File: config.mk
export PLATFORM = ihp-sg13g2
export DESIGN_NAME = ibex_efpga_seq_flat
export DESIGN_NICKNAME = d
export VERILOG_FILES = /design/src/rtl/ibex_efpga_seq_if.sv /design/src/rtl/ibex_efpga_seq.sv /design/src/flat_wrapper.sv
export SDC_FILE = /design/constraint.sdc
export NUM_CORES = 1
export LEC_CHECK = 0
export BUFFER_PORTS_ARGS = -buffer_cell sg13g2_buf_4
export CAP_MARGIN = 5
export CORE_MARGIN = 24
export CORE_UTILIZATION = 40
export CTS_BUF_LIST = sg13g2_buf_8
export CTS_CLUSTER_DIAMETER = 40
export DETAILED_ROUTE_END_ITERATION = 10
export PLACE_DENSITY = 0.8
export SLEW_MARGIN = 0
export SYNTH_ARGS = -nofsm -noshare
export SYNTH_HDL_FRONTEND = slang
export SYNTH_SLANG_ARGS = --single-unit
export TNS_END_PERCENT = 50
File: constraint.sdc
create_clock -name clk -period 3.38 [get_ports clk]
set_input_delay 0 -clock clk [delete_from_list [all_inputs] [get_ports clk]]
set_output_delay 0 -clock clk [all_outputs]
set_load 0.005 [all_outputs]
File: src/rtl/ibex_efpga_seq_if.sv
// Fabric-side bus between the EX-stage eFPGA sequencer and the custom-instruction fabric.
// The sequencer takes the master modport, the fabric (or its model) takes the slave modport.
interface ibex_efpga_seq_if;
  logic        fab_op_valid_o;
  logic [1:0]  fab_optype_o;
  logic [31:0] fab_operand_a_o;
  logic [31:0] fab_operand_b_o;
  logic [31:0] fab_result_a_i;
  logic [31:0] fab_result_b_i;
  logic [31:0] fab_result_c_i;
  logic        fab_done_i;
  logic        fab_abort_o;

  modport master (
    output fab_op_valid_o,
    output fab_optype_o,
    output fab_operand_a_o,
    output fab_operand_b_o,
    input  fab_result_a_i,
    input  fab_result_b_i,
    input  fab_result_c_i,
    input  fab_done_i,
    output fab_abort_o
  );

  modport slave (
    input  fab_op_valid_o,
    input  fab_optype_o,
    input  fab_operand_a_o,
    input  fab_operand_b_o,
    output fab_result_a_i,
    output fab_result_b_i,
    output fab_result_c_i,
    output fab_done_i,
    input  fab_abort_o
  );
endinterface

File: src/rtl/ibex_efpga_seq.sv
// Sequencer between the EX stage and the eFPGA fabric: latches an op, launches it, times
// completion (fixed latency or done handshake with timeout), then holds the result for EX.
module ibex_efpga_seq #(
  parameter int unsigned TIMEOUT_CYCLES = 64
) (
  input  logic                   clk,
  input  logic                   rst_n,
  input  logic                   en_i,
  input  logic                   flush_i,
  input  logic [1:0]             optype_i,
  input  logic [31:0]            operand_a_i,
  input  logic [31:0]            operand_b_i,
  input  logic [3:0]             delay_i,
  ibex_efpga_seq_if.master       fab,
  output logic                   ready_o,
  output logic [31:0]            result_o,
  output logic                   busy_o,
  output logic                   timeout_o,
  output logic                   err_o
);

  localparam int unsigned TW = $clog2(TIMEOUT_CYCLES);
  localparam logic [TW-1:0] TCNT_LAST = TW'(TIMEOUT_CYCLES - 1);

  typedef enum logic [1:0] {IDLE, LAUNCH, WAIT, DONE} state_e;

  state_e        state_q, state_d;
  logic [1:0]    optype_q;
  logic [31:0]   operand_a_q;
  logic [31:0]   operand_b_q;
  logic [3:0]    delay_q;
  logic [3:0]    dcnt_q;
  logic [TW-1:0] tcnt_q;
  logic [31:0]   result_q;
  logic          timeout_q;
  logic          err_q;

  logic          start;
  logic          illegal;
  logic          hs_mode;
  logic          capture;
  logic          expire;
  logic [31:0]   result_sel;

  // Event decode; flush masks every transition-causing event.
  always_comb begin
    start   = (state_q == IDLE) && en_i && !flush_i;
    illegal = start && (optype_i == 2'd3);
    hs_mode = (delay_q == 4'hF);
    capture = 1'b0;
    expire  = 1'b0;
    if (!flush_i) begin
      case (state_q)
        LAUNCH: capture = (delay_q == 4'd0);
        WAIT: begin
          if (hs_mode) begin
            capture = fab.fab_done_i;
            expire  = !fab.fab_done_i && (tcnt_q == TCNT_LAST);
          end else begin
            capture = (dcnt_q == 4'd1);
          end
        end
        default: ;
      endcase
    end
    case (optype_q)
      2'd0:    result_sel = fab.fab_result_a_i;
      2'd1:    result_sel = fab.fab_result_b_i;
      default: result_sel = fab.fab_result_c_i;
    endcase
  end

  always_ff @(posedge clk or negedge rst_n) begin
    if (!rst_n) state_q <= IDLE;
    else        state_q <= state_d;
  end

  always_comb begin
    state_d = state_q;
    if (flush_i) begin
      state_d = IDLE;
    end else begin
      case (state_q)
        IDLE:    if (en_i) state_d = illegal ? DONE : LAUNCH;
        LAUNCH:  state_d = (delay_q == 4'd0) ? DONE : WAIT;
        WAIT:    if (capture || expire) state_d = DONE;
        DONE:    state_d = IDLE;
        default: state_d = IDLE;
      endcase
    end
  end

  always_comb begin
    fab.fab_op_valid_o  = (state_q == LAUNCH) && !flush_i;
    fab.fab_abort_o     = flush_i && ((state_q == LAUNCH) || (state_q == WAIT));
    fab.fab_optype_o    = optype_q;
    fab.fab_operand_a_o = operand_a_q;
    fab.fab_operand_b_o = operand_b_q;
    ready_o             = (state_q == IDLE) ? !en_i : (state_q == DONE);
    busy_o              = (state_q != IDLE);
    result_o            = result_q;
    timeout_o           = timeout_q;
    err_o               = err_q;
  end

  // Status flags are set on the edge into DONE and drop on the edge back to IDLE.
  always_ff @(posedge clk or negedge rst_n) begin
    if (!rst_n) begin
      optype_q    <= 2'd0;
      operand_a_q <= 32'd0;
      operand_b_q <= 32'd0;
      delay_q     <= 4'd0;
      dcnt_q      <= 4'd0;
      tcnt_q      <= '0;
      result_q    <= 32'd0;
      timeout_q   <= 1'b0;
      err_q       <= 1'b0;
    end else begin
      timeout_q <= 1'b0;
      err_q     <= 1'b0;
      if (start) begin
        optype_q    <= optype_i;
        operand_a_q <= operand_a_i;
        operand_b_q <= operand_b_i;
        delay_q     <= delay_i;
      end
      if (illegal) begin
        result_q <= 32'd0;
        err_q    <= 1'b1;
      end
      if (state_q == LAUNCH) begin
        dcnt_q <= delay_q;
        tcnt_q <= '0;
      end
      if (state_q == WAIT) begin
        dcnt_q <= dcnt_q - 4'd1;
        tcnt_q <= tcnt_q + 1'b1;
      end
      if (capture) result_q <= result_sel;
      if (expire) begin
        result_q  <= 32'd0;
        timeout_q <= 1'b1;
      end
    end
  end

endmodule

File: src/flat_wrapper.sv
// flat-port wrapper written by rule: the top's interface ports become plain ports
module ibex_efpga_seq_flat 
#(
  parameter int unsigned TIMEOUT_CYCLES = 64
)
  (clk, rst_n, en_i, flush_i, optype_i, operand_a_i, operand_b_i, delay_i, ready_o, result_o, busy_o, timeout_o, err_o, fab_fab_op_valid_o, fab_fab_optype_o, fab_fab_operand_a_o, fab_fab_operand_b_o, fab_fab_result_a_i, fab_fab_result_b_i, fab_fab_result_c_i, fab_fab_done_i, fab_fab_abort_o);
  ibex_efpga_seq_if fab_i ();
  input  logic clk;
  input  logic rst_n;
  input  logic en_i;
  input  logic flush_i;
  input  logic [1:0] optype_i;
  input  logic [31:0] operand_a_i;
  input  logic [31:0] operand_b_i;
  input  logic [3:0] delay_i;
  output logic ready_o;
  output logic [31:0] result_o;
  output logic busy_o;
  output logic timeout_o;
  output logic err_o;
  output wire logic [$bits(fab_i.fab_op_valid_o)-1:0] fab_fab_op_valid_o;
  output wire logic [$bits(fab_i.fab_optype_o)-1:0] fab_fab_optype_o;
  output wire logic [$bits(fab_i.fab_operand_a_o)-1:0] fab_fab_operand_a_o;
  output wire logic [$bits(fab_i.fab_operand_b_o)-1:0] fab_fab_operand_b_o;
  input wire logic [$bits(fab_i.fab_result_a_i)-1:0] fab_fab_result_a_i;
  input wire logic [$bits(fab_i.fab_result_b_i)-1:0] fab_fab_result_b_i;
  input wire logic [$bits(fab_i.fab_result_c_i)-1:0] fab_fab_result_c_i;
  input wire logic [$bits(fab_i.fab_done_i)-1:0] fab_fab_done_i;
  output wire logic [$bits(fab_i.fab_abort_o)-1:0] fab_fab_abort_o;
  assign fab_fab_op_valid_o = fab_i.fab_op_valid_o;
  assign fab_fab_optype_o = fab_i.fab_optype_o;
  assign fab_fab_operand_a_o = fab_i.fab_operand_a_o;
  assign fab_fab_operand_b_o = fab_i.fab_operand_b_o;
  assign fab_i.fab_result_a_i = fab_fab_result_a_i;
  assign fab_i.fab_result_b_i = fab_fab_result_b_i;
  assign fab_i.fab_result_c_i = fab_fab_result_c_i;
  assign fab_i.fab_done_i = fab_fab_done_i;
  assign fab_fab_abort_o = fab_i.fab_abort_o;
  ibex_efpga_seq #(.TIMEOUT_CYCLES(TIMEOUT_CYCLES)) u_core (.clk(clk), .rst_n(rst_n), .en_i(en_i), .flush_i(flush_i), .optype_i(optype_i), .operand_a_i(operand_a_i), .operand_b_i(operand_b_i), .delay_i(delay_i), .fab(fab_i), .ready_o(ready_o), .result_o(result_o), .busy_o(busy_o), .timeout_o(timeout_o), .err_o(err_o));
endmodule
File: ihp-sg13g2_excerpts/config.mk
# From ihp-sg13g2/config.mk (excerpt)
# A value set with ?= is a default, which the design's own settings replace.
export DONT_USE_CELLS += \
sg13g2_lgcp_1 \
sg13g2_sighold \
sg13g2_slgcp_1 \
sg13g2_dfrbp_2
export CORE_MARGIN ?= 17.5
export PLACE_DENSITY ?= 0.65
export MIN_ROUTING_LAYER    ?= Metal2
export MAX_ROUTING_LAYER    ?= Metal5
File: ihp-sg13g2_excerpts/tech.lef
# From ihp-sg13g2/lef/sg13g2_tech.lef (excerpt)
LAYER Metal2
  TYPE ROUTING ;
  DIRECTION VERTICAL ;
  PITCH 0.48 ;
  WIDTH 0.20 ;
END Metal2
LAYER Metal3
  TYPE ROUTING ;
  DIRECTION HORIZONTAL ;
  PITCH 0.42 ;
  WIDTH 0.20 ;
END Metal3
LAYER Metal4
  TYPE ROUTING ;
  DIRECTION VERTICAL ;
  PITCH 0.48 ;
  WIDTH 0.20 ;
END Metal4
LAYER Metal5
  TYPE ROUTING ;
  DIRECTION HORIZONTAL ;
  PITCH 0.42 ;
  WIDTH 0.20 ;
END Metal5
# From ihp-sg13g2/lef/sg13g2_stdcell.lef (excerpt)
SITE CoreSite
  CLASS CORE ;
  SIZE 0.48 BY 3.78 ;
END CoreSite
File: ihp-sg13g2_excerpts/setRC.tcl
# From ihp-sg13g2/setRC.tcl (excerpt)
# Resistance in kohm and capacitance in pF, per um of wire. Final timing uses extracted values instead.
set_layer_rc -layer Metal2 -resistance 2.53519E-03 -capacitance 1.69121E-04
set_layer_rc -layer Metal3 -resistance 1.54329E-03 -capacitance 1.82832E-04
set_layer_rc -layer Metal4 -resistance 6.31424E-04 -capacitance 1.66454E-04
set_layer_rc -layer Metal5 -resistance 6.84051E-04 -capacitance 8.57431E-05
set_wire_rc -signal -resistance 2.07259E-03 -capacitance 1.73072E-04
set_wire_rc -clock -resistance 2.48603E-03 -capacitance 1.44812E-04
File: ihp-sg13g2_excerpts/cells.lib
/* Parts of the Liberty data used for synthesis and timing (excerpt, values as in the source).
   Cells: for some kinds of gate, the type with the most instances after synthesis (run 1). Some
   cells of the worst setup path after layout (run 1) are included. Delay tables are given for some
   arcs of that path. Everything else is left out. */
/* ihp-sg13g2/lib/sg13g2_stdcell_typ_1p20V_25C.lib */
library (sg13g2_stdcell_typ_1p20V_25C) {
  delay_model : table_lookup;
  capacitive_load_unit (1,pf);
  leakage_power_unit : "1pW";
  time_unit : "1ns";
  voltage_unit : "1V";
  nom_temperature : 25;
  nom_voltage : 1.2;
  operating_conditions (sg13g2_stdcell_typ_1p20V_25C) {
    process : 1;
    temperature : 25;
    voltage : 1.2;
  }
  lu_table_template (TIMING_DELAY_7x7ds1) {
    variable_1 : input_net_transition;
    variable_2 : total_output_net_capacitance;
  }
  cell (sg13g2_buf_1) {
    area : 7.2576;
    pin (X) {
      direction : "output";
      function : "A";
      timing () {
        related_pin : "A";
        timing_sense : positive_unate;
        timing_type : combinational;
        cell_rise (TIMING_DELAY_7x7ds1) {
          index_1 ("0.0186, 0.0966, 0.174, 0.3294, 0.6408, 1.263, 2.5074");
          index_2 ("0.001, 0.0234, 0.039, 0.0648, 0.108, 0.18, 0.3");
          values ( \
            "0.0497009, 0.115315, 0.158891, 0.230819, 0.350969, 0.551218, 0.884669", \
            "0.0829743, 0.149228, 0.192875, 0.26469, 0.385024, 0.585176, 0.91895", \
            "0.103788, 0.170779, 0.214343, 0.286279, 0.406452, 0.606907, 0.940268", \
            "0.132908, 0.202704, 0.246186, 0.317797, 0.437829, 0.63809, 0.971759", \
            "0.172056, 0.249008, 0.292117, 0.363637, 0.483223, 0.683356, 1.01661", \
            "0.224761, 0.315172, 0.358203, 0.429152, 0.5489, 0.747993, 1.08054", \
            "0.295565, 0.406667, 0.45348, 0.525325, 0.64542, 0.845755, 1.1786" \
          );
        }
      }
    }
    pin (A) {
      direction : "input";
      capacitance : 0.00226339;
      rise_capacitance : 0.00229273;
      fall_capacitance : 0.00223405;
    }
  }
  cell (sg13g2_dfrbpq_1) {
    area : 48.9888;
    cell_leakage_power : 510.516;
    pin (Q) {
      direction : "output";
      function : "IQ";
      timing () {
        related_pin : "CLK";
        timing_sense : non_unate;
        timing_type : rising_edge;
        cell_rise (TIMING_DELAY_7x7ds1) {
          index_1 ("0.0186, 0.0966, 0.174, 0.3294, 0.6408, 1.263, 2.5074");
          index_2 ("0.001, 0.0234, 0.039, 0.0648, 0.108, 0.18, 0.3");
          values ( \
            "0.156312, 0.221556, 0.264872, 0.336742, 0.456284, 0.655461, 0.98727", \
            "0.193883, 0.259702, 0.303134, 0.374646, 0.494267, 0.693571, 1.02603", \
            "0.219552, 0.28525, 0.328671, 0.400172, 0.519756, 0.718981, 1.05283", \
            "0.258003, 0.323679, 0.367198, 0.438686, 0.558207, 0.75734, 1.0894", \
            "0.313349, 0.378983, 0.422406, 0.494019, 0.613563, 0.812697, 1.14462", \
            "0.389671, 0.455303, 0.498808, 0.570266, 0.689911, 0.889149, 1.22102", \
            "0.492522, 0.55849, 0.601935, 0.673454, 0.793027, 0.992345, 1.32417" \
          );
        }
      }
    }
    pin (CLK) {
      direction : "input";
      capacitance : 0.00276968;
      rise_capacitance : 0.00296935;
      fall_capacitance : 0.00253673;
    }
    pin (D) {
      direction : "input";
      capacitance : 0.00141962;
      rise_capacitance : 0.00140953;
      fall_capacitance : 0.00142972;
    }
    pin (RESET_B) {
      direction : "input";
      capacitance : 0.00508666;
      rise_capacitance : 0.00509659;
      fall_capacitance : 0.00507838;
    }
    ff (IQ,IQN) {
      clear : "RESET_B'";
      clocked_on : "CLK";
      next_state : "D";
    }
  }
  cell (sg13g2_mux2_1) {
    area : 18.144;
    cell_leakage_power : 246.339;
    pin (X) {
      direction : "output";
      function : "(!S*A0)+(S*A1)";
    }
    pin (A0) {
      direction : "input";
      capacitance : 0.00278055;
      rise_capacitance : 0.00282301;
      fall_capacitance : 0.00273808;
    }
    pin (A1) {
      direction : "input";
      capacitance : 0.00288461;
      rise_capacitance : 0.0029269;
      fall_capacitance : 0.00284232;
    }
    pin (S) {
      direction : "input";
      capacitance : 0.00505031;
      rise_capacitance : 0.00509659;
      fall_capacitance : 0.00500403;
    }
  }
  cell (sg13g2_nand2_1) {
    area : 7.2576;
    cell_leakage_power : 81.2456;
    pin (Y) {
      direction : "output";
      function : "!(A*B)";
    }
    pin (A) {
      direction : "input";
      capacitance : 0.00288593;
      rise_capacitance : 0.00292764;
      fall_capacitance : 0.00284422;
    }
    pin (B) {
      direction : "input";
      capacitance : 0.00297812;
      rise_capacitance : 0.00309603;
      fall_capacitance : 0.0028602;
    }
  }
}
# The excerpt's cells in the synthesized netlist (run 1)
# synth_cells_by_type
lib_cell,count,area_um2
dfrbpq_1,116,5682.7
mux2_1,106,1923.3
nand2_1,44,319.3
buf_1,17,123.4
other types (27),212,2130.0
total,495,10178.7

# Cell delays on the worst setup path of the routed design (run 1)
# Loads are pin plus wire capacitance. Wire resistance can move a delay away from a plain table lookup.
# layout_path_start
kind,flip-flop to flip-flop
launch_clk_at_ns,0.2985
# layout_path_arcs
lib_cell,arc,edges,wire_delay_in_ns,in_slew_ns,fanout,output_load_pF,arc_delay_ns
dfrbpq_1,CLK to Q,rise to rise,0.0000,0.0234,4,0.0184,0.2093
nand4_1,D to Y,rise to fall,0.0003,0.0826,2,0.0151,0.2181
mux2_1,S to X,fall to fall,0.0002,0.1968,1,0.0044,0.1761
a22oi_1,A1 to Y,fall to rise,0.0000,0.0389,8,0.0489,0.3404
buf_1,A to X,rise to rise,0.0019,0.4298,6,0.0373,0.2559
buf_1,A to X,rise to rise,0.0003,0.1591,8,0.0478,0.2345
mux2_1,S to X,rise to fall,0.0003,0.1995,1,0.0049,0.2096
# layout_path_end
arrival_ns,1.9453
required_ns,3.5533
path_slack_ns,1.6080

==> results of run 1 <==
state kept, by name, summed over array words and instances (netlist names):
register                    cells
u_core.dcnt_q                   4
u_core.delay_q                  4
u_core.err_o                    1
u_core.fab.fab_operand_a_o     32
u_core.fab.fab_operand_b_o     32
u_core.fab.fab_optype_o         2
u_core.result_o                32
u_core.state_q                  2
u_core.tcnt_q                   6
u_core.timeout_o                1
per-layer routing:
layer	routed length, um	share of wire (%)	vias to the layer above
Metal1	-	-	2715
Metal2	17500	57	2404
Metal3	12300	40	104
Metal4	756	2.5	0
Metal5	0	0	-
synthesized netlist by cell type (all sizes together):
library cell	n	area (um^2)
a21o	2	25.4
a21oi	39	359
a221oi	1	14.5
a22oi	2	21.7
and2	33	299
and3	1	12.7
and4	1	14.5
buf	35	432
dfrbpq	116	5680
inv	9	56.2
mux2	107	1940
nand2	44	319
nand2b	1	9.07
nand3	6	54.4
nand4	2	21.8
nor2	7	50.8
nor2b	34	312
nor3	3	27.2
nor4	4	65.3
o21ai	43	390
or2	1	9.07
xnor2	2	29.0
xor2	2	29.0
per-stage QoR:
step | setup WS, ps | util (%)
finish | 1610 | 68.5
global route | 1420 | 68.5
CTS | 1590 | 68.5
detailed placement | 1610 | 57.4
global placement | 1640 | 57.4
floorplan | 2220 | -
critical path: cells and delay by family (launching register included):
family	cells	cell delay [ps]
DFF	1	210
buffers and inverters	2	490
AOI/OAI and AO/OA	1	340
and+or+nand+nor	1	220
muxes	2	390
layout make-up:
| class | instances | area (um^2) |
|---|---|---|
| timing repair buffer | 431 | 5960 |
| inverter | 9 | 56.2 |
| fill | 1049 | 7770 |
| multi-input combinational | 335 | 4010 |
| clock inverter | 12 | 65.3 |
| clock buffer | 49 | 1160 |
| sequential | 116 | 5680 |
logic make-up (layout without fill, tap and decap cells):
logic type | Yosys count | after routing | synth area share, %
flip-flops | 116 | 116 | 55.8
AO/OA/AOI/OAI | 87 | 87 | 7.97
multiplexers | 107 | 107 | 19.1
buffers and inverters | 44 | 501 | 4.80
XOR/XNOR | 4 | 4 | 0.570
AND/OR/NAND/NOR | 137 | 137 | 11.7
power by group:
| group | total (mW) | internal (mW) | switching (mW) |
|---|---|---|---|
| sequential | 2.53 | 2.36 | 0.172 |
| clock | 1.56 | 1.07 | 0.494 |
| combinational | 1.21 | 0.766 | 0.449 |
path summary, 6_finish.rpt:
| kind | from | endpoint | slack, ps | cells after the start |
|---|---|---|---|---|
| setup / recovery | u_core.delay_q[3] | u_core.result_o[9] | 1610 | 6 |
| hold / removal | fab_fab_result_c_i[11] | u_core.result_o[11] | 5 | 4 |
| setup reg to reg | u_core.delay_q[3] | u_core.result_o[9] | 1610 | 6 |
| hold reg to reg | u_core.tcnt_q[4] | u_core.tcnt_q[4] | 290 | 1 |
| max in group asynchronous | rst_n | u_core.fab.fab_operand_a_o[31] | 2090 | 6 |
| min in group asynchronous | rst_n | u_core.fab.fab_operand_a_o[24] | 300 | 2 |
==> metrics.md, run 1 <==
| Metric | Value |
|---|---|
| Status | `complete, but fails checks` |
| Failing checks | `max-fanout violations` |
| Netlist cell types | `31` |
| Pleak | `a little under 700 nW` |
| Post-synthesis sequential area ratio | `55.8%` |
| WL final | `around 30 mm` |
| Hold Fails Final Rpt | `0` |
| Grt peak-use layer | `Metal2` |
| CP required | `3550 ps` |
| Min Tclk post-route | `1770 ps` |
| Io pins | `between 200 and 300` |
| Critical Path AT | `roughly 2000 ps` |
| Critical Path End Type | `flop` |
| Cell count after synthesis | `495` |
| Syn Nets | `666` |
| Post-CTS setup buffer count | `0` |
| Final Power | `5.31 mW` |
| First-pass GRT wire length | `44.4 mm` |
| Mean Syn Cell Area | `approximately 21 um^2` |
| Clock skew | `8.53 ps` |
| Antenna Diode Count | `0` |
| Placed Area | `between 10000 and 15000 um^2` |
| Crit-path max cell delay | `340 ps` |
| Number of global-route vias before repair | `approximately 5500` |
| Gr usage total | `about a tenth` |
| Metal2 Track Usage GR | `25.5%` |
| Slowest-stage cell, CP | `a22oi_1` |
| Largest net degree at the start of global routing | `17` |
| Critical-path cell list | `nand4_1 -> mux2_1 -> a22oi_1 -> buf_1 -> buf_1 -> mux2_1` |
| TAP cells | `0` |
| WS Path Type | `flop to flop` |
| # DRC | `0` |
| Via count | `5223` |
| Max Slew Vio Count | `0` |
| Area Overhead vs Synth | `66.3%` |
| Die area | `43100 um^2` |
| Critical Path Source Type | `flop` |
| DRT iter0 DRCs | `290` |
| RSZ-0062 raised after global routing | `false` |
| Setup TNS | `0 ps` |
| Final instance area | `16900 um^2` |
| First-pass DRT Iterations | `4` |
| WHS | `roughly 5.3 ps` |
| Grt Metal3 use | `13.4%` |
| Port buffer count | `274` |
| Final net count | `1113` |
| Root Buffer Master | `buf_8` |
| Max cap viols | `0` |
| Fraction of layout cells with a size suffix above 1 | `a little over a third` |
| ANT nets after route | `0` |
| TritonCTS Buffers | `49` |
| Die W | `~210 um` |
| Commonest non-fill, non-tap cell in the layout | `buf_4` |
| Max-fanout violation count | `1` |
| Post-synthesis register bit count | `between 100 and 150` |
| Core area | `24700 um^2` |
| Die Y-Extent | `208 um` |
| Maximum vdd drop | `around 4800 uV` |
| Placed cells | `798` |
| CTS sink count | `116` |
| Skew-Pair Late Insertion Delay | `300 ps` |
| Final cell count without fillers | `952` |
| Post-detail-place hpwl | `23.5 mm` |
| Starting Density | `just over 40%` |
| H-tree lvl count | `5` |
| GRT overflow | `0` |
| Initial antenna violation count | `0` |
| Final period utilization | `a little over half` |
| Num rows | `41` |
| Commonest cells after routing, fill and taps aside | `buf_4 (274), dfrbpq_1 (116), mux2_1 (106), dlygate4sd3_1 (93), buf_1 (64)` |
| Endpoints failing setup | `0` |
| CP max FO | `8` |
| CTS Hold Bufs | `93` |
| Mapped Area | `just over 10000 um^2` |
| PD cells | `roughly 310 nW/um^2` |
| Fmax | `0.564 GHz` |
| Relative slew slack | `82.9%` |
| CTS clk-pin slew, worst paths | `20 ps` |
| Vias/cell | `5.49` |
| CTS tree | `built` |
| GRT Metal4 Usage | `0.0824%` |
| Gp weighted congestion | `approximately 0.58` |
| Wire per inst | `32.1 um` |
| Slew at the pin closest to its max-slew limit | `430 ps` |
| Worst min path class | `input pin to flop` |
| Post-CTS sizing | `0` |
| Clock Tree Buf Depth | `3` |
| YS warnings | `1` |
No activity file was read; power rests on OpenSTA's default activity.
==> run 2, diff against run 1 <==
clock period = 1.7 ns   (was 3.38 ns; I/O delays follow)
==> run 2 against run 1 <==
The run still ends with max-fanout violations unresolved. Clock skew decreased by 3.4 ps. Power increased by 100%. Global-route usage increased by 0.20 points. Non-clock buffer count increased by 10. Critical endpoint is now u_core.result_o[7]. Largest power group unchanged. Count of clock-buffer cells in the layout unchanged. Worst hold slack improved by 2.3 ps. Clock power increased by 99%. Via count increased by 2.6%. Combinational power increased by 100%. Highest routed layer unchanged.
==> metrics.md, run 2 (synthesis gave the netlist of run 1 again) <==
| Metric | Value |
|---|---|
| Status | `complete, but fails checks` |
| Failing checks | `max-fanout violations` |
| Max Slew Vio Count | `0` |
| WS Path Type | `input pin to flop` |
| # DRC | `0` |
| Port buffer count | `274` |
| Reg-to-reg slack, setup | `290 ps` |
| Endpoints failing setup | `0` |
| Gp weighted congestion | `about 0.6` |
| Storage cell area | `5680 um^2` |
| CP required | `1880 ps` |
| RSZ-0062 raised after global routing | `false` |
| Die area | `approximately 43000 um^2` |
| Num rows | `around 40` |
| Wire per inst | `32.4 um` |
| Max-fanout violation count | `1` |
| Vias/cell | `5.57` |
| Final net count | `1123` |
| Combinational share of power | `23.2%` |
| Min Tclk post-route | `1480 ps` |
| Post-detail-place hpwl | `23.4 mm` |
| Pleak | `between 600 and 700 nW` |
| Gr usage total | `about a tenth` |
| Skew-Pair Late Insertion Delay | `300 ps` |
| Worst Hold Depth | `4` |
| Relative slew slack | `about nine tenths` |
| Fmax | `just under 0.7 GHz` |
| Starting Density | `41.2%` |
| Worst slack at placement | `291 ps` |
| Initial antenna violation count | `0` |
| CP max FO | `8` |
| Final cell count without fillers | `962` |
| Sequential share of power | `a little under half` |
| Core area | `24700 um^2` |
| Worst r2r dst | `u_core.result_o[7]` |
| Setup TNS | `0 ps` |
| Antenna Diode Count | `0` |
| Placed cells | `804` |
| Reg2reg path depth | `7` |
| CTS clk-pin slew, worst paths | `~20 ps` |
| TritonCTS Buffers | `between 40 and 50` |
| Slew at the pin closest to its max-slew limit | `roughly 240 ps` |
| Die Y-Extent | `slightly above 200 um` |
| Die W | `208 um` |
| Final period utilization | `a little under 90%` |
| Fraction of layout cells with a size suffix above 1 | `35.7%` |
| PD cells | `619 nW/um^2` |
| Critical Path AT | `1650 ps` |
| ANT nets after route | `0` |
| Worst min path class | `input pin to flop` |
| H-tree lvl count | `5` |
| Clock skew | `5.15 ps` |
| Max cap viols | `0` |
| Pint | `8.35 mW` |
| Commonest cells after routing, fill and taps aside | `buf_4 (277), dfrbpq_1 (116), mux2_1 (106), dlygate4sd3_1 (97), buf_1 (58)` |
| Io pins | `275` |
| Area Overhead vs Synth | `67.9%` |
| CTS tree | `built` |
| Hold Crit Start | `fab_fab_result_c_i[19]` |
| DRT iter0 DRCs | `around 340` |
| Fillers | `1037` |
| Critical Path Source Type | `input pin` |
| Hold Fails Final Rpt | `0` |
| Final Power | `10.6 mW` |
| GRT overflow | `0` |
| Hold Path End | `u_core.result_o[19]` |
| Via count | `5360` |
| Sw frac | `21.1%` |
| Post-CTS sizing | `0` |
| Number of global-route vias before repair | `~5600` |
| First-pass DRT Iterations | `4` |
| Worst R2R Start | `u_core.tcnt_q[0]` |
| Commonest non-fill, non-tap cell in the layout | `buf_4` |
| Largest net degree at the start of global routing | `17` |
| CTS sink count | `116` |
| Clk pwr share | `between 20 and 30%` |
| Clock Tree Buf Depth | `3` |
| First-pass GRT wire length | `45.0 mm` |
| Maximum vdd drop | `5670 uV` |
| Multi-input gate area | `4010 um^2` |
| TAP cells | `0` |
| Net Switching | `2.23 mW` |
| WL final | `between 30 and 40 mm` |
| Setup ws final | `223 ps` |
| Critical Path End Type | `flop` |
| Root Buffer Master | `buf_8` |
-- run 2: final cells by class --
class                      instances  area share, %
timing repair buffer             441           35.8
sequential                       116           33.3
multi-input combinational        335           23.5
clock buffer                      49           6.76
clock inverter                    12          0.382
inverter                           9          0.329
-- run 2: worst max path at each step --
stage | startpoint | to | slack, ps | cells after the start
2_1_floorplan | u_core.tcnt_q[0] | u_core.result_o[10] | 540 | 8
3_3_place_gp | u_core.delay_q[3] | u_core.result_o[14] | 360 | 7
3_5_place_dp | u_core.tcnt_q[0] | u_core.result_o[7] | 290 | 7
4_1_cts | optype_i[1] | u_core.result_o[7] | 220 | 10
5_1_grt | optype_i[1] | u_core.result_o[7] | 120 | 10
6_report | optype_i[1] | u_core.result_o[7] | 220 | 10
-- run 2: stage by stage --
stage | hold slack (ps) | util [%] | area [um^2]
2_1_floorplan | 27.2 | - | 10200
3_3_place_gp | 166 | 57.8 | 14300
3_5_place_dp | 168 | 57.8 | 14300
4_1_cts | 0.905 | 69.2 | 17100
5_1_grt | 0.571 | 69.2 | 17100
6_report | 7.57 | 69.2 | 17100
-- run 2: critical path, stage by stage --
cell	delay, ps
dlygate4sd3_1	360
buf_4	90
nand2_1	50
dlygate4sd3_1	400
nor4_2	150
a21oi_2	130
buf_4	130
buf_1	130
and2_1	100
mux2_1	110
-- run 2: power groups by stage --
| stage | Combinational [mW] | Clock (mW) | Sequential (mW) |
|---|---|---|---|
| after floorplan | 0.981 | 0 | 4.94 |
| after global placement | 2.23 | 0 | 5.02 |
| after detailed placement | 2.29 | 0 | 5.03 |
| after CTS | 2.45 | 3.12 | 5.02 |
| after global routing | 2.65 | 3.29 | 5.09 |
| final | 2.45 | 3.11 | 5.02 |
-- run 2: what timing repair did --
item / CTS / global route
hold buffers: 97 / 0
setup buffers: 0 / 0
endpoints found under the hold margin: 98 / 0
-- run 2: layer usage --
metal   up-vias  part of all wire, %  track usage, %  wire length, um
Metal1     2728                    -               -                -
Metal2     2531                   57            25.6            17700
Metal3      101                   41            13.9            12700
Metal4        0                  2.3           0.185              719
Metal5        -                    0               0                0
==> run 3, diff against run 2 <==
CELL_PAD_IN_SITES_DETAIL_PLACEMENT = 1   (was unset)
CELL_PAD_IN_SITES_GLOBAL_PLACEMENT = 1   (was unset)
CORE_UTILIZATION = 39   (was 40)
PLACE_DENSITY = 0.94   (was 0.8)
==> run 3 against run 2 <==
The run still ends with max-fanout violations unresolved. Clock skew grew 3.7 ps. Combinational power grew 6%. Critical path depth shrank 3. Global-route usage grew 2.4 points. Power grew 3.3%. Count of clock-buffer cells in the layout is the same. Sequential power grew 2%. Cell count shrank 1.0%. Sequential share of layout area grew 0.41 points. Non-clock buffer count shrank 10. Largest power group unchanged. Highest routed layer unchanged.
==> metrics.md, run 3 (synthesis gave the netlist of run 1 again) <==
| Metric | Value |
|---|---|
| Antenna Diode Count | `0` |
| CP max FO | `8` |
| Routed wl Metal3 | `14.4 mm` |
| Clock Tree Buf Depth | `3` |
| Crit-path max cell delay | `230 ps` |
| Slew at the pin closest to its max-slew limit | `324 ps` |
| Post-CTS sizing | `0` |
| Commonest cells after routing, fill and taps aside | `buf_4 (274), dfrbpq_1 (116), mux2_1 (106), dlygate4sd3_1 (87), buf_1 (66)` |
| Storage cell area | `between 5000 and 6000 um^2` |
| Clock skew | `8.84 ps` |
| # DRC | `0` |
| Die W | `210 um` |
| First-pass GRT wire length | `approximately 56 mm` |
| CTS sink count | `116` |
| PD cells | `roughly 650 nW/um^2` |
| Finished Core Util | `about two thirds` |
| Relative slew slack | `between 80% and 90%` |
| Max cap viols | `0` |
| ANT nets after route | `0` |
| Critical-path cell list | `buf_1 -> or2_1 -> nor4_2 -> a21oi_2 -> buf_1 -> and2_1 -> mux2_1` |
| WL final | `40.0 mm` |
| Port buffer count | `274` |
| Metal2 WL | `23.7 mm` |
| Area Overhead vs Synth | `65.8%` |
| DRT iter0 DRCs | `512` |
| Multi-input gate area | `4010 um^2` |
| Setup TNS | `0 ps` |
| WS Path Type | `flop to flop` |
| Critical Path AT | `1690 ps` |
| Max-fanout violation count | `1` |
| CTS clk-pin slew, worst paths | `20 ps` |
| CP bufs+invs | `2` |
| Final period utilization | `88.9%` |
| TritonCTS Buffers | `49` |
| Pleak | `between 600 and 700 nW` |
| GRT overflow | `0` |
| Final instance area | `approximately 17000 um^2` |
| Max Slew Vio Count | `0` |
| TAP cells | `0` |
| CTS tree | `built` |
| Min Tclk post-route | `1510 ps` |
| First-pass DRT Iterations | `4` |
| Family with the most delay on the worst path | `simple AND/OR/NAND/NOR gates` |
| Metal4 wire length | `1.88 mm` |
| Slowest-stage cell, CP | `dfrbpq_1` |
| Via count | `5924` |
| Starting Density | `39.8%` |
| Fraction of layout cells with a size suffix above 1 | `a little over a third` |
| Most frequent CP cell | `buf_1` |
| Critical Path Source Type | `flop` |
| Num rows | `42` |
| Vias/cell | `around 6.2` |
| Number of global-route vias before repair | `6020` |
| Maximum vdd drop | `7240 uV` |
| Gp weighted congestion | `0.626` |
| H-tree lvl count | `5` |
| Die Y-Extent | `210 um` |
| Final net count | `1113` |
| Gr usage total | `a little under an eighth` |
| Fillers | `between 1000 and 1500` |
| Placed Area | `14200 um^2` |
| Post-detail-place hpwl | `26.2 mm` |
| Io pins | `275` |
| Hold Fails Final Rpt | `0` |
| Commonest non-fill, non-tap cell in the layout | `buf_4` |
| CP required | `1880 ps` |
| Initial antenna violation count | `0` |
| Skew-Pair Late Insertion Delay | `310 ps` |
| Die area | `43900 um^2` |
| Largest net degree at the start of global routing | `17` |
| Endpoints failing setup | `0` |
| WHS | `9.44 ps` |
| Wire per inst | `roughly 42 um` |
| Root Buffer Master | `buf_8` |
| Failing checks | `max-fanout violations` |
| Critical Path End Type | `flop` |
| Core area | `25600 um^2` |
| Worst min path class | `input pin to flop` |
| Fmax | `approximately 0.66 GHz` |
| RSZ-0062 raised after global routing | `false` |
| Status | `complete, but fails checks` |
-- run 3: changes by cell type in the layout (fill, tap and decap cells not counted) --
| cell | delta |
|---|---|
| buf_1 | +8 |
| buf_2 | -4 |
| buf_4 | -3 |
| buf_8 | -1 |
| dlygate4sd3_1 | -10 |
-- run 3: stage by stage --
step / total power, mW / instances / worst slack [ps]
after floorplan: 5.92 / 495 / 541
after global placement: 7.25 / 804 / 363
after detailed placement: 7.39 / 804 / 240
after CTS: 10.7 / 952 / 193
after global routing: 11.3 / 952 / 24.9
final: 10.9 / 952 / 189
-- run 3: power by group --
part | switching (mW) | total [mW] | internal, mW
clock network | 1.12 | 3.25 | 2.13
logic | 1.07 | 2.59 | 1.52
registers | 0.416 | 5.10 | 4.68
-- run 3: cell type report --
type                       instances  area share [%]
sequential                       116            33.7
timing repair buffer             431            35.0
inverter                           9           0.333
clock inverter                    12           0.387
multi-input combinational        335            23.7
clock buffer                      49            6.85
-- run 3: repair_timing --
action                    4_1_cts  5_1_grt
setup buffers                   0        0
hold buffers                   87        0
hold endpoints to repair       86        0
-- run 3: tightest hold or removal path: cells and delay by family --
| kind | cells | cell delay [ps] |
|---|---|---|
| compound gates | 1 | 60 |
| buf+inv | 1 | 60 |
| simple gates | 1 | 40 |
| mux | 1 | 120 |
-- run 3: final timing paths --
path	start	end	slack, ps	depth (start not counted)
max in group asynchronous	rst_n	u_core.fab.fab_operand_b_o[29]	1010	4
worst max-delay path	u_core.state_q[0]	u_core.result_o[25]	190	7
worst min register to register	u_core.fab.fab_operand_b_o[5]	u_core.fab.fab_operand_b_o[5]	320	1
min in group asynchronous	rst_n	u_core.result_o[23]	110	2
worst max register to register	u_core.state_q[0]	u_core.result_o[25]	190	7
worst min-delay path	fab_fab_result_c_i[1]	u_core.result_o[1]	9	4
-- run 3: routing by layer --
layer | GRT usage (%) | share of wire [%]
Metal5 | 0 | 0
Metal4 | 0.652 | 4.7
Metal3 | 15.2 | 36
Metal2 | 34.3 | 59
